## src/rtl/counter_ctrl_pkg.sv

```systemverilog
// rtl/counter_ctrl_pkg.sv - shared encodings and defaults for the counter sequencing controller
package counter_ctrl_pkg;

    localparam int CNT_W_DEF = 4;
    localparam int DIV_W_DEF = 8;
    localparam int IO_W_DEF  = 8;

    typedef enum logic [1:0] {
        OP_STOP    = 2'b00,
        OP_RUN     = 2'b01,
        OP_LOAD    = 2'b10,
        OP_ONESHOT = 2'b11
    } op_e;

    typedef enum logic [1:0] {
        IDLE    = 2'b00,
        RUN     = 2'b01,
        ONESHOT = 2'b10,
        LOAD    = 2'b11
    } state_e;

    function automatic logic is_count_op(input op_e op);
        return (op == OP_RUN) || (op == OP_ONESHOT);
    endfunction

endpackage

```

## src/rtl/counter_prescaler.sv

```systemverilog
// rtl/counter_prescaler.sv - programmable divider producing the registered counter step strobe
module counter_prescaler #(
    parameter int DIV_W = 8
) (
    input  logic             clk,
    input  logic             rst,
    input  logic             clear,
    input  logic             enable,
    input  logic             halt,
    input  logic [DIV_W-1:0] div,
    output logic             tick,
    output logic             cnt_en
);

    logic [DIV_W-1:0] pcnt_q, pcnt_d;
    logic             en_q, en_d;

    assign tick   = enable && !clear && (pcnt_q == div);
    assign cnt_en = en_q;

    // Anything other than an uninterrupted count mode parks the divider at zero.
    always_comb begin
        pcnt_d = '0;
        en_d   = 1'b0;
        if (enable && !clear) begin
            if (pcnt_q == div) begin
                pcnt_d = '0;
                en_d   = !halt;
            end else begin
                pcnt_d = pcnt_q + DIV_W'(1);
            end
        end
    end

    always_ff @(posedge clk) begin
        if (rst) begin
            pcnt_q <= '0;
            en_q   <= 1'b0;
        end else begin
            pcnt_q <= pcnt_d;
            en_q   <= en_d;
        end
    end

endmodule

```

## src/rtl/counter_ctrl.sv

```systemverilog
// rtl/counter_ctrl.sv - command-driven run/stop/load/one-shot sequencer for the project counter
module counter_ctrl
    import counter_ctrl_pkg::*;
#(
    parameter int CNT_W = CNT_W_DEF,
    parameter int DIV_W = DIV_W_DEF,
    parameter int IO_W  = IO_W_DEF
) (
    input  logic             clk,
    input  logic             rst,
    input  logic             cmd_valid,
    output logic             cmd_ready,
    input  logic [1:0]       cmd_op,
    input  logic             cmd_dir,
    input  logic [DIV_W-1:0] cmd_div,
    input  logic [CNT_W-1:0] cmd_data,
    input  logic [CNT_W-1:0] cnt_value,
    output logic             cnt_en,
    output logic             cnt_up,
    output logic             cnt_load,
    output logic [CNT_W-1:0] cnt_load_val,
    output logic             busy,
    output logic             done,
    output logic [IO_W-1:0]  io_oeb
);

    state_e           state_q, state_d;
    logic [DIV_W-1:0] div_q, div_d;
    logic             up_q, up_d;
    logic             load_q, load_d;
    logic [CNT_W-1:0] load_val_q, load_val_d;
    logic             done_q, done_d;
    logic             busy_q, busy_d;
    logic             started_q, started_d;

    op_e              op;
    logic             cmd_fire;
    logic             counting;
    logic             tick;
    logic             finish;
    logic [CNT_W-1:0] nxt;
    logic [CNT_W-1:0] terminal;

    assign op        = op_e'(cmd_op);
    assign cmd_ready = (state_q != LOAD);
    assign cmd_fire  = cmd_valid && cmd_ready;
    assign counting  = (state_q == RUN) || (state_q == ONESHOT);

    counter_prescaler #(.DIV_W(DIV_W)) u_prescaler (
        .clk    (clk),
        .rst    (rst),
        .clear  (cmd_fire && is_count_op(op)),
        .enable (counting && !cmd_fire),
        .halt   (finish),
        .div    (div_q),
        .tick   (tick),
        .cnt_en (cnt_en)
    );

    // Look at where the counter will sit after this edge, including a step already in flight.
    assign nxt      = cnt_en ? (up_q ? cnt_value + CNT_W'(1) : cnt_value - CNT_W'(1)) : cnt_value;
    assign terminal = up_q ? {CNT_W{1'b1}} : {CNT_W{1'b0}};
    assign finish   = (state_q == ONESHOT) && tick && (nxt == terminal);

    always_comb begin
        state_d    = state_q;
        div_d      = div_q;
        up_d       = up_q;
        load_d     = 1'b0;
        load_val_d = load_val_q;
        done_d     = 1'b0;
        started_d  = started_q;
        if (state_q == LOAD) begin
            state_d = IDLE;
        end
        if (cmd_fire) begin
            unique case (op)
                OP_STOP: state_d = IDLE;
                OP_RUN, OP_ONESHOT: begin
                    state_d   = (op == OP_RUN) ? RUN : ONESHOT;
                    div_d     = cmd_div;
                    up_d      = cmd_dir;
                    started_d = 1'b1;
                end
                OP_LOAD: begin
                    state_d    = LOAD;
                    load_d     = 1'b1;
                    load_val_d = cmd_data;
                    started_d  = 1'b1;
                end
                default: state_d = IDLE;
            endcase
        end else if (finish) begin
            state_d = IDLE;
            done_d  = 1'b1;
        end
        busy_d = (state_d == RUN) || (state_d == ONESHOT);
    end

    always_ff @(posedge clk) begin
        if (rst) begin
            state_q    <= IDLE;
            div_q      <= '0;
            up_q       <= 1'b1;
            load_q     <= 1'b0;
            load_val_q <= '0;
            done_q     <= 1'b0;
            busy_q     <= 1'b0;
            started_q  <= 1'b0;
        end else begin
            state_q    <= state_d;
            div_q      <= div_d;
            up_q       <= up_d;
            load_q     <= load_d;
            load_val_q <= load_val_d;
            done_q     <= done_d;
            busy_q     <= busy_d;
            started_q  <= started_d;
        end
    end

    assign cnt_up       = up_q;
    assign cnt_load     = load_q;
    assign cnt_load_val = load_val_q;
    assign busy         = busy_q;
    assign done         = done_q;
    assign io_oeb       = {{(IO_W-CNT_W){1'b1}}, {CNT_W{~started_q}}};

endmodule

```

## config.mk

```make
export PLATFORM = asap7
export DESIGN_NAME = counter_ctrl
export DESIGN_NICKNAME = d
export VERILOG_FILES = /design/src/rtl/counter_ctrl_pkg.sv /design/src/rtl/counter_prescaler.sv /design/src/rtl/counter_ctrl.sv
export SDC_FILE = /design/constraint.sdc
export NUM_CORES = 1
export LEC_CHECK = 0
export BUFFER_PORTS_ARGS = -buffer_cell BUFx2_ASAP7_75t_R
export CORE_ASPECT_RATIO = 1.1
export CORE_UTILIZATION = 45
export CORNER = BC
export DETAILED_ROUTE_END_ITERATION = 6
export PLACE_DENSITY_LB_ADDON = 0.3
export SYNTH_ARGS = -nofsm -noshare
export SYNTH_HDL_FRONTEND = slang
export SYNTH_SLANG_ARGS = --single-unit
```

## constraint.sdc

```tcl
# times in ps, capacitances in fF
create_clock -name clk -period 240 [get_ports clk]
set_clock_uncertainty 15 [all_clocks]
set_input_delay 36 -clock clk [delete_from_list [all_inputs] [get_ports clk]]
set_output_delay 36 -clock clk [all_outputs]
set_load 1 [all_outputs]
```

## asap7_excerpts/config.mk

```make
# Some lines of asap7/config.mk
# The design's config.mk overrides what is set with ?=.
export DONT_USE_CELLS          = *x1p*_ASAP7* *xp*_ASAP7*
export DONT_USE_CELLS          += SDF* ICG*
export IO_PLACER_H             ?= M4
export IO_PLACER_V             ?= M5
export PLACE_DENSITY ?= 0.60
export MIN_ROUTING_LAYER       ?= M2
export MIN_CLK_ROUTING_LAYER   ?= M4
export MAX_ROUTING_LAYER       ?= M7
```

## asap7_excerpts/tech.lef

```lef
# Some lines of asap7/lef/asap7_tech_1x_201209.lef
LAYER M2
  TYPE ROUTING ;
  DIRECTION HORIZONTAL ;
  WIDTH 0.018 ;
  PITCH 0.045 0.036 ;
END M2
LAYER M3
  TYPE ROUTING ;
  DIRECTION VERTICAL ;
  PITCH 0.036 ;
  WIDTH 0.018 ;
END M3
LAYER M4
  TYPE ROUTING ;
  DIRECTION HORIZONTAL ;
  PITCH 0.048 ;
  WIDTH 0.024 ;
END M4
LAYER M5
  TYPE ROUTING ;
  DIRECTION VERTICAL ;
  PITCH 0.048 ;
  WIDTH 0.024 ;
END M5
LAYER M6
  TYPE ROUTING ;
  DIRECTION HORIZONTAL ;
  PITCH 0.064 ;
  WIDTH 0.032 ;
END M6
LAYER M7
  TYPE ROUTING ;
  DIRECTION VERTICAL ;
  PITCH 0.064 ;
  WIDTH 0.032 ;
  TYPE ROUTING ;
  DIRECTION VERTICAL ;
END M7
# Some lines of asap7/lef/asap7sc7p5t_28_R_1x_220121a.lef
SITE asap7sc7p5t
  CLASS CORE ;
  SIZE 0.054 BY 0.270 ;
END asap7sc7p5t
```

## asap7_excerpts/setRC.tcl

```tcl
# Some lines of asap7/setRC.tcl
# Resistance in kohm and capacitance in fF, per um of wire. Final timing uses extracted values instead.
set_layer_rc -layer M2 -resistance 4.62311E-02 -capacitance 1.84542E-01
set_layer_rc -layer M3 -resistance 3.63251E-02 -capacitance 1.53955E-01
set_layer_rc -layer M4 -resistance 2.03083E-02 -capacitance 1.89434E-01
set_layer_rc -layer M5 -resistance 1.93005E-02 -capacitance 1.71593E-01
set_layer_rc -layer M6 -resistance 1.18619E-02 -capacitance 1.76146E-01
set_layer_rc -layer M7 -resistance 1.25311E-02 -capacitance 1.47030E-01
set_wire_rc -signal -resistance 3.23151E-02 -capacitance 1.73323E-01
set_wire_rc -clock -resistance 5.13971E-02 -capacitance 1.44549E-01
```

## asap7_excerpts/cells.lib

```liberty
/* Excerpt of the cell library that the flow read, with its values unchanged. It holds, for a
   selection of cell families, the type with the most instances after synthesis. Some cells of the
   worst setup path after layout are included. Some of that path's arcs have their delay table, with
   only the index points near the path's slews and loads. The other tables are samples, cut to their
   first index points. All files have the units and conditions of the first. Other cells, attributes
   and tables are omitted. */
/* asap7/lib/NLDM/asap7sc7p5t_INVBUF_RVT_FF_nldm_220122.lib.gz */
library (asap7sc7p5t_INVBUF_RVT_FF_nldm_211120) {
  delay_model : table_lookup;
  capacitive_load_unit (1,ff);
  leakage_power_unit : "1pW";
  time_unit : "1ps";
  voltage_unit : "1V";
  nom_temperature : 0;
  nom_voltage : 0.77;
  operating_conditions (PVT_0P77V_0C) {
    process : 1;
    temperature : 0;
    voltage : 0.77;
  }
  cell (INVx1_ASAP7_75t_R) {
    area : 0.04374;
    leakage_power () {
      value : 32.6162;
    }
    pin (Y) {
      direction : output;
      function : "!A";
      max_capacitance : 46.08;
    }
    pin (A) {
      direction : input;
      capacitance : 0.683716;
      rise_capacitance : 0.683678;
      fall_capacitance : 0.683716;
    }
  }
}
/* asap7/lib/NLDM/asap7sc7p5t_OA_RVT_FF_nldm_211120.lib.gz */
library (asap7sc7p5t_OA_RVT_FF_nldm_211120) {
  cell (OA211x2_ASAP7_75t_R) {
    area : 0.11664;
    leakage_power () {
      value : 109.87;
    }
    pin (Y) {
      direction : output;
      function : "(A1 * B * C) + (A2 * B * C)";
      max_capacitance : 92.16;
    }
    pin (A1) {
      direction : input;
      capacitance : 0.541166;
      rise_capacitance : 0.536639;
      fall_capacitance : 0.541166;
    }
    pin (A2) {
      direction : input;
      capacitance : 0.570419;
      rise_capacitance : 0.570067;
      fall_capacitance : 0.570419;
    }
    pin (B) {
      direction : input;
      capacitance : 0.437017;
      rise_capacitance : 0.437017;
      fall_capacitance : 0.430291;
    }
    pin (C) {
      direction : input;
      capacitance : 0.447261;
      rise_capacitance : 0.447261;
      fall_capacitance : 0.439142;
    }
  }
}
/* asap7/lib/NLDM/asap7sc7p5t_SIMPLE_RVT_FF_nldm_211120.lib.gz */
library (asap7sc7p5t_SIMPLE_RVT_FF_nldm_250407) {
  lu_table_template (delay_template_7x7) {
    variable_1 : input_net_transition;
    variable_2 : total_output_net_capacitance;
  }
  cell (AND2x4_ASAP7_75t_R) {
    area : 0.1458;
    pin (Y) {
      direction : output;
      function : "(A * B)";
      max_capacitance : 184.32;
      timing () {
        related_pin : "B";
        timing_sense : positive_unate;
        timing_type : combinational;
        cell_rise (delay_template_7x7) {
          index_1 ("5, 10");
          index_2 ("2.88, 5.76, 11.52");
          values ( \
            "14.0492, 16.5452, 20.8609", \
            "15.5063, 17.9984, 22.314" \
          );
        }
      }
    }
    pin (A) {
      direction : input;
      capacitance : 1.12829;
      rise_capacitance : 1.12829;
      fall_capacitance : 1.10568;
    }
    pin (B) {
      direction : input;
      capacitance : 1.0873;
      rise_capacitance : 1.08537;
      fall_capacitance : 1.0873;
    }
  }
  cell (NAND2x1_ASAP7_75t_R) {
    area : 0.08748;
    cell_leakage_power : 73.0228;
    leakage_power () {
      value : 73.0228;
    }
    pin (Y) {
      direction : output;
      function : "(!A) + (!B)";
      max_capacitance : 46.08;
    }
    pin (A) {
      direction : input;
      capacitance : 1.07898;
      rise_capacitance : 1.07898;
      fall_capacitance : 1.04531;
    }
    pin (B) {
      direction : input;
      capacitance : 1.08055;
      rise_capacitance : 1.07894;
      fall_capacitance : 1.08055;
    }
  }
  cell (OR3x1_ASAP7_75t_R) {
    area : 0.08748;
    pin (Y) {
      direction : output;
      function : "(A) + (B) + (C)";
      max_capacitance : 46.08;
      timing () {
        related_pin : "C";
        timing_sense : positive_unate;
        timing_type : combinational;
        cell_fall (delay_template_7x7) {
          index_1 ("20, 40");
          index_2 ("1.44, 2.88, 5.76");
          values ( \
            "24.8895, 29.1497, 36.5426", \
            "27.5249, 31.9081, 39.4055" \
          );
        }
      }
    }
    pin (A) {
      direction : input;
      capacitance : 0.653695;
      rise_capacitance : 0.653695;
      fall_capacitance : 0.652467;
    }
    pin (B) {
      direction : input;
      capacitance : 0.613187;
      rise_capacitance : 0.60146;
      fall_capacitance : 0.613187;
    }
    pin (C) {
      direction : input;
      capacitance : 0.646268;
      rise_capacitance : 0.633163;
      fall_capacitance : 0.646268;
    }
  }
  cell (OR5x1_ASAP7_75t_R) {
    area : 0.11664;
    pin (Y) {
      direction : output;
      function : "(A) + (B) + (C) + (D) + (E)";
      max_capacitance : 46.08;
      timing () {
        related_pin : "A";
        timing_sense : positive_unate;
        timing_type : combinational;
        cell_fall (delay_template_7x7) {
          index_1 ("40, 80, 160");
          index_2 ("1.44, 2.88, 5.76, 11.52");
          values ( \
            "36.5633, 41.723, 50.2192, 64.9971", \
            "43.9722, 49.1674, 57.8134, 72.8704", \
            "55.4229, 60.6812, 69.2225, 84.1494" \
          );
        }
      }
    }
    pin (A) {
      direction : input;
      capacitance : 0.56734;
      rise_capacitance : 0.56734;
      fall_capacitance : 0.565436;
    }
    pin (B) {
      direction : input;
      capacitance : 0.522478;
      rise_capacitance : 0.511084;
      fall_capacitance : 0.522478;
    }
    pin (C) {
      direction : input;
      capacitance : 0.520474;
      rise_capacitance : 0.508527;
      fall_capacitance : 0.520474;
    }
    pin (D) {
      direction : input;
      capacitance : 0.52088;
      rise_capacitance : 0.508005;
      fall_capacitance : 0.52088;
    }
    pin (E) {
      direction : input;
      capacitance : 0.561649;
      rise_capacitance : 0.547954;
      fall_capacitance : 0.561649;
    }
  }
  cell (XOR2x2_ASAP7_75t_R) {
    area : 0.16038;
    pin (Y) {
      direction : output;
      function : "(A * !B) + (!A * B)";
      max_capacitance : 92.16;
      timing () {
        related_pin : "B";
        timing_sense : non_unate;
        timing_type : combinational;
        cell_rise (delay_template_7x7) {
          index_1 ("10, 20");
          index_2 ("1.44, 2.88, 5.76");
          values ( \
            "25.3921, 28.0178, 32.4869", \
            "28.3523, 30.9757, 35.4471" \
          );
        }
      }
    }
    pin (A) {
      direction : input;
      capacitance : 0.995826;
      rise_capacitance : 0.918719;
      fall_capacitance : 0.995826;
    }
    pin (B) {
      direction : input;
      capacitance : 1.08174;
      rise_capacitance : 1.08174;
      fall_capacitance : 1.0752;
    }
  }
}
/* asap7/lib/NLDM/asap7sc7p5t_SEQ_RVT_FF_nldm_220123.lib */
library (asap7sc7p5t_SEQ_RVT_FF_nldm_220123) {
  lu_table_template (delay_template_7x7) {
    variable_1 : input_net_transition;
    variable_2 : total_output_net_capacitance;
  }
  power_lut_template (passive_power_template_7x1) {
    variable_1 : input_transition_time;
  }
  cell (DFFHQNx1_ASAP7_75t_R) {
    area : 0.2916;
    leakage_power () {
      value : 150.698;
    }
    pin (QN) {
      direction : output;
      function : "IQN";
      max_capacitance : 46.08;
      timing () {
        related_pin : "CLK";
        timing_sense : non_unate;
        timing_type : rising_edge;
        cell_fall (delay_template_7x7) {
          index_1 ("20, 40");
          index_2 ("2.88, 5.76, 11.52");
          values ( \
            "45.8049, 54.6668, 69.46", \
            "49.7248, 58.5865, 73.3693" \
          );
        }
      }
    }
    pin (CLK) {
      direction : input;
      capacitance : 0.52201;
      rise_capacitance : 0.517449;
      fall_capacitance : 0.52201;
      internal_power () {
        when : "(!D * !QN)";
        fall_power (passive_power_template_7x1) {
          index_1 ("5, 10, 20");
          values ( \
            "0.729938, 0.724046, 0.718802" \
          );
        }
      }
    }
    pin (D) {
      direction : input;
      capacitance : 0.62135;
      rise_capacitance : 0.62135;
      fall_capacitance : 0.619256;
    }
    ff (IQN,IQNN) {
      clocked_on : "CLK";
      next_state : "!D";
    }
  }
}
```

# --- Use of the excerpt's cells after synthesis ---
synth_cell_usage:
  columns: ["cell_type", "n", "area_um2"]
  rows:
  - ["DFFHQNx1", 28, 8.165]
  - ["NAND2x1", 15, 1.312]
  - ["INVx1", 15, 0.656]
  - ["OA211x2", 14, 1.633]
  - ["XOR2x2", 11, 1.764]
  - ["AND2x4", 3, 0.437]
  - ["OR3x1", 3, 0.262]
  - ["OR5x1", 2, 0.233]
  - ["other types (20)", 51, 5.497]
  - ["total", 142, 19.960]

# --- Cell delays on the worst setup path of the routed design ---
# With extracted wires. A load is pins plus wire; the timer also models wire resistance, so a delay can differ from the table's value at that load.
layout_path_start:
  path_type: "register to register"
  launch_clock_arrival_ps: 38.3
layout_arcs:
  columns: ["cell_type", "arc", "edge_in_out", "wire_delay_in_ps", "input_slew_ps", "fanout", "output_load_fF", "cell_delay_ps", "out_arrival_ps"]
  rows:
  - ["DFFHQNx1", "CLK->QN", "rise->fall", 0.0, 33.8, 6, 6.81, 59.9, 98.2]
  - ["OR5x1", "A->Y", "fall->fall", 0.4, 44.7, 4, 3.11, 43.2, 141.8]
  - ["OR3x1", "C->Y", "fall->fall", 0.3, 24.7, 2, 1.79, 26.5, 168.5]
  - ["XOR2x2", "B->Y", "fall->rise", 0.1, 14.5, 1, 1.12, 26.1, 194.8]
  - ["AND2x4", "B->Y", "rise->rise", 0.1, 8.0, 1, 0.68, 13.0, 207.9]
layout_path_end:
  t_arrival_ps: 207.9
  t_required_ps: 258.3
  path_slack_ps: 50.4

==> implementation parameters <==
Parameter                              Value

CTS
  Total clock buffers created by CTS ... 3
  Clock tree from TritonCTS ... done
  H-tree depth ... 1
  Root buffer selected by CTS ... BUFx2_ASAP7_75t_R
  Total number of clock tree sinks ... 28
  Clock latency reported for the late side of the worst-skew pair ... 39 ps
  Clk slew on worst S/H paths ... 34 ps
  Clk buf depth ... 2
  Number of post-CTS setup repair buffers ... 0

Setup path
  CP endpoint kind ... flop
  Stages on worst setup path ... 4
  Critical path startpoint category ... flop
  Number of cells on the worst reg-to-reg path ... 4
  Worst-path cell chain ... OR5x1 -> OR3x1 -> XOR2x2 -> AND2x4
  End of the worst register-to-register path ... u_prescaler.pcnt_q[7]$_SDFF_PP0_
  Register-to-Register Setup Slack ... about 50 ps
  WP data arrival ... 208 ps
  Launching point of the worst reg2reg path ... u_prescaler.pcnt_q[0]$_SDFF_PP0_
  Critical Path Fanout Max ... 6
  Master of the slowest instance on the critical path ... DFFHQNx1_ASAP7_75t_R
  Slowest cell delay on critical path ... 60 ps
  Type of the worst setup path ... reg2reg
  Family of cells with the greatest summed delay on the critical path ... simple AND/OR/NAND/NOR gates
  Critical path launch point ... u_prescaler.pcnt_q[0]$_SDFF_PP0_
  Sum of buffers and inverters on the critical path ... 0
  Capture point of the critical path ... u_prescaler.pcnt_q[7]$_SDFF_PP0_
  Crit path required time ... 258 ps

Cells and area
  Count of non-filler cells in the finished layout ... 238
  Diode count ... 0
  Most frequent cells in the layout ... BUFx2_ASAP7_75t_R (51), DFFHQNx1_ASAP7_75t_R (28), INVx1_ASAP7_75t_R (15), NAND2x1_ASAP7_75t_R (15), OA211x2_ASAP7_75t_R (14)
  NumNets Final ... 211
  Share of post-route cells with drive strength above 1 ... 53.7%
  Signed area change from the synthesized netlist to the final layout ... 23.4%
  Commonest non-fill, non-tap cell in the layout ... BUFx2_ASAP7_75t_R
  Cell area after layout ... 24.6 um2

Global route
  Pin count of the biggest net entering global routing ... 19
  First-pass GRT wire length ... 556 um
  Global route overflow ... 0
  Via count of the first global-routing pass ... 1327
  Overall global routing resource usage ... 5.94%

Synthesis
  Number of warnings issued by yosys ... 1
  Number of distinct standard cells referenced by the synthesized netlist ... 28
  Post-synthesis sequential element count ... 28
  Post-synthesis average cell area ... roughly 0.14 um2
  Netlist area before placement ... between 15 and 20 um2
  Share of the yosys chip area belonging to registers ... 40.9%
  Cell count after synthesis ... between 100 and 150

Timing
  Count of endpoints failing hold in the final timing report ... 0
  Finish-stage setup viols ... 0
  Transition at the pin with the smallest max-transition slack ... 63.0 ps
  Maximum operating frequency ... roughly 5.3 GHz
  Worst slew slack as a fraction of its limit ... 80.3%
  Setup repair after global routing missed its margin ... no
  Pins over their slew limit ... 0
  Crit path time final ... 190 ps
  Summed negative setup slack over all endpoints ... 0 ps
  Fin crit share ... 79.0%

Placement
  Detailed-placement wirelength estimate ... 275 um
  Placed Cells ... 221
  Area after DPL ... 23.3 um2
  Routability-driven placement congestion ratio ... 0.511
  Port bufs ... 35

Floorplanning
  X dimension of the die ... 8.35 um
  Placeable core region ... 42.6 um2
  Floorplan die area ... approximately 75 um2
  Starting utilization of the core area ... 46.8%
  Number of primary I/O pins ... 40
  Die span in y ... 8.99 um
  Row count ... 25

Job
  Max Cap Violations ... 0

Worst hold path
  Hold Path Depth ... 3
  Worst hold-check path type ... in2reg

Route
  Average wire per standard cell ... 1.47 um
  Routed vias ... 1334
  Detailed-route DRC error count ... 0
  Count of nets left with antenna violations after detail routing ... 0
  Post-Route WL ... approximately 350 um
  Routed via count divided by cell count ... 5.61
  Total iterations of the first detailed-routing run ... 2
  DR iter-0 viols ... 31

Power
  Static Leak ... 15.1 nW
  Power per cell area ... 13800 nW/um2
  VDD IR max ... 2.65 mV

Status
  Result of the run ... complete, no violations
==> how the worst min path moves through the flow <==
stage / endpoint / start / slack [ps]
4_1_cts: cnt_load_val[2]$_SDFFE_PP0P_ / cmd_data[2] / 0.05
5_1_grt: done$_SDFF_PP0_ / rst / 0.3
2_1_floorplan: done$_SDFF_PP0_ / rst / 17
3_3_place_gp: done$_SDFF_PP0_ / rst / 32
3_5_place_dp: done$_SDFF_PP0_ / rst / 32
6_report: done$_SDFF_PP0_ / rst / 0.2
==> per-stage QoR <==
step | hold WS (ps) | setup WS [ps] | util (%) | power [mW]
finish | 0.212 | 50.4 | 57.7 | 0.339
global route | 0.288 | 46.6 | 57.7 | 0.347
CTS | 0.0528 | 51.6 | 56.7 | 0.338
detailed placement | 32.3 | 49.3 | 54.7 | 0.261
global placement | 32.4 | 51.0 | 54.7 | 0.260
floorplan | 17.0 | 53.4 | - | 0.246
==> logic make-up after synthesis <==
logic type             Yosys count  share of synthesized area, %
flip-flops                      28                          40.9
buffers and inverters           25                          7.52
AO/OA/AOI/OAI                   30                          17.9
other                            1                         0.219
XOR/XNOR                        14                          11.5
AND/OR/NAND/NOR                 44                          22.0
==> where the power goes <==
group / leakage [nW] / internal (mW) / total, mW / switching (mW)
registers: 4.53 / 0.185 / 0.192 / 0.00748
logic: 10.4 / 0.0392 / 0.0668 / 0.0275
clock network: 0.217 / 0.0272 / 0.0798 / 0.0526
total: 15.1 / 0.251 / 0.339 / 0.0876
==> state kept, by name (all words and copies together) (netlist names) <==
name	count
started_q	1
done	1
u_prescaler.cnt_en	1
state_q	2
cnt_up	1
u_prescaler.pcnt_q	8
busy	1
cnt_load_val	4
cnt_load	1
div_q	8
==> Yosys cell counts (all sizes together) <==
cell / instances / share of area, %
OR3: 3 / 1.3
OR2: 4 / 2.0
DFFHQN: 28 / 41
INV: 15 / 3.3
AND2: 5 / 3.1
OAI21: 1 / 0.58
AO21: 7 / 3.1
OA21: 5 / 2.6
BUF: 10 / 4.2
NOR2: 1 / 0.44
OA211: 14 / 8.2
XOR2: 13 / 11
OR5: 2 / 1.2
XNOR2: 1 / 0.88
NAND2: 16 / 7.3
TIEHI: 1 / 0.22
AND3: 9 / 4.3
OR4: 3 / 1.5
AO31: 2 / 2.3
NOR3: 1 / 0.80
AO211: 1 / 1.2
==> layout make-up <==
cell class / count / area [um2]
Clock buffer: 4 / 0.335
Fill cell: 219 / 18.0
Inverter: 15 / 0.656
Multi-Input combinational cell: 88 / 10.2
Sequential cell: 28 / 8.16
Tap cell: 50 / 1.46
Tie cell: 4 / 0.175
Timing Repair Buffer: 49 / 3.59
==> metal layers <==
layer	up-vias	GRT usage (%)	routed length, um
M1	554	-	-
M2	685	10.8	123
M6	0	0	0
M5	0	2.83	18
M7	-	0	0
M3	72	12.7	175
M4	23	2.60	31
==> worst reg2reg max path, stage delays in order (launching register included) <==
cell and delay (ps):
DFFHQNx1_ASAP7_75t_R 60, OR5x1_ASAP7_75t_R 44, OR3x1_ASAP7_75t_R 27, XOR2x2_ASAP7_75t_R 26, AND2x4_ASAP7_75t_R 13
==> timing repair <==
action	4_1_cts	5_1_grt
resized for setup	0	0
hold endpoints to repair	8	6
hold buffers	7	6
No activity file was read; power rests on OpenSTA's default activity.
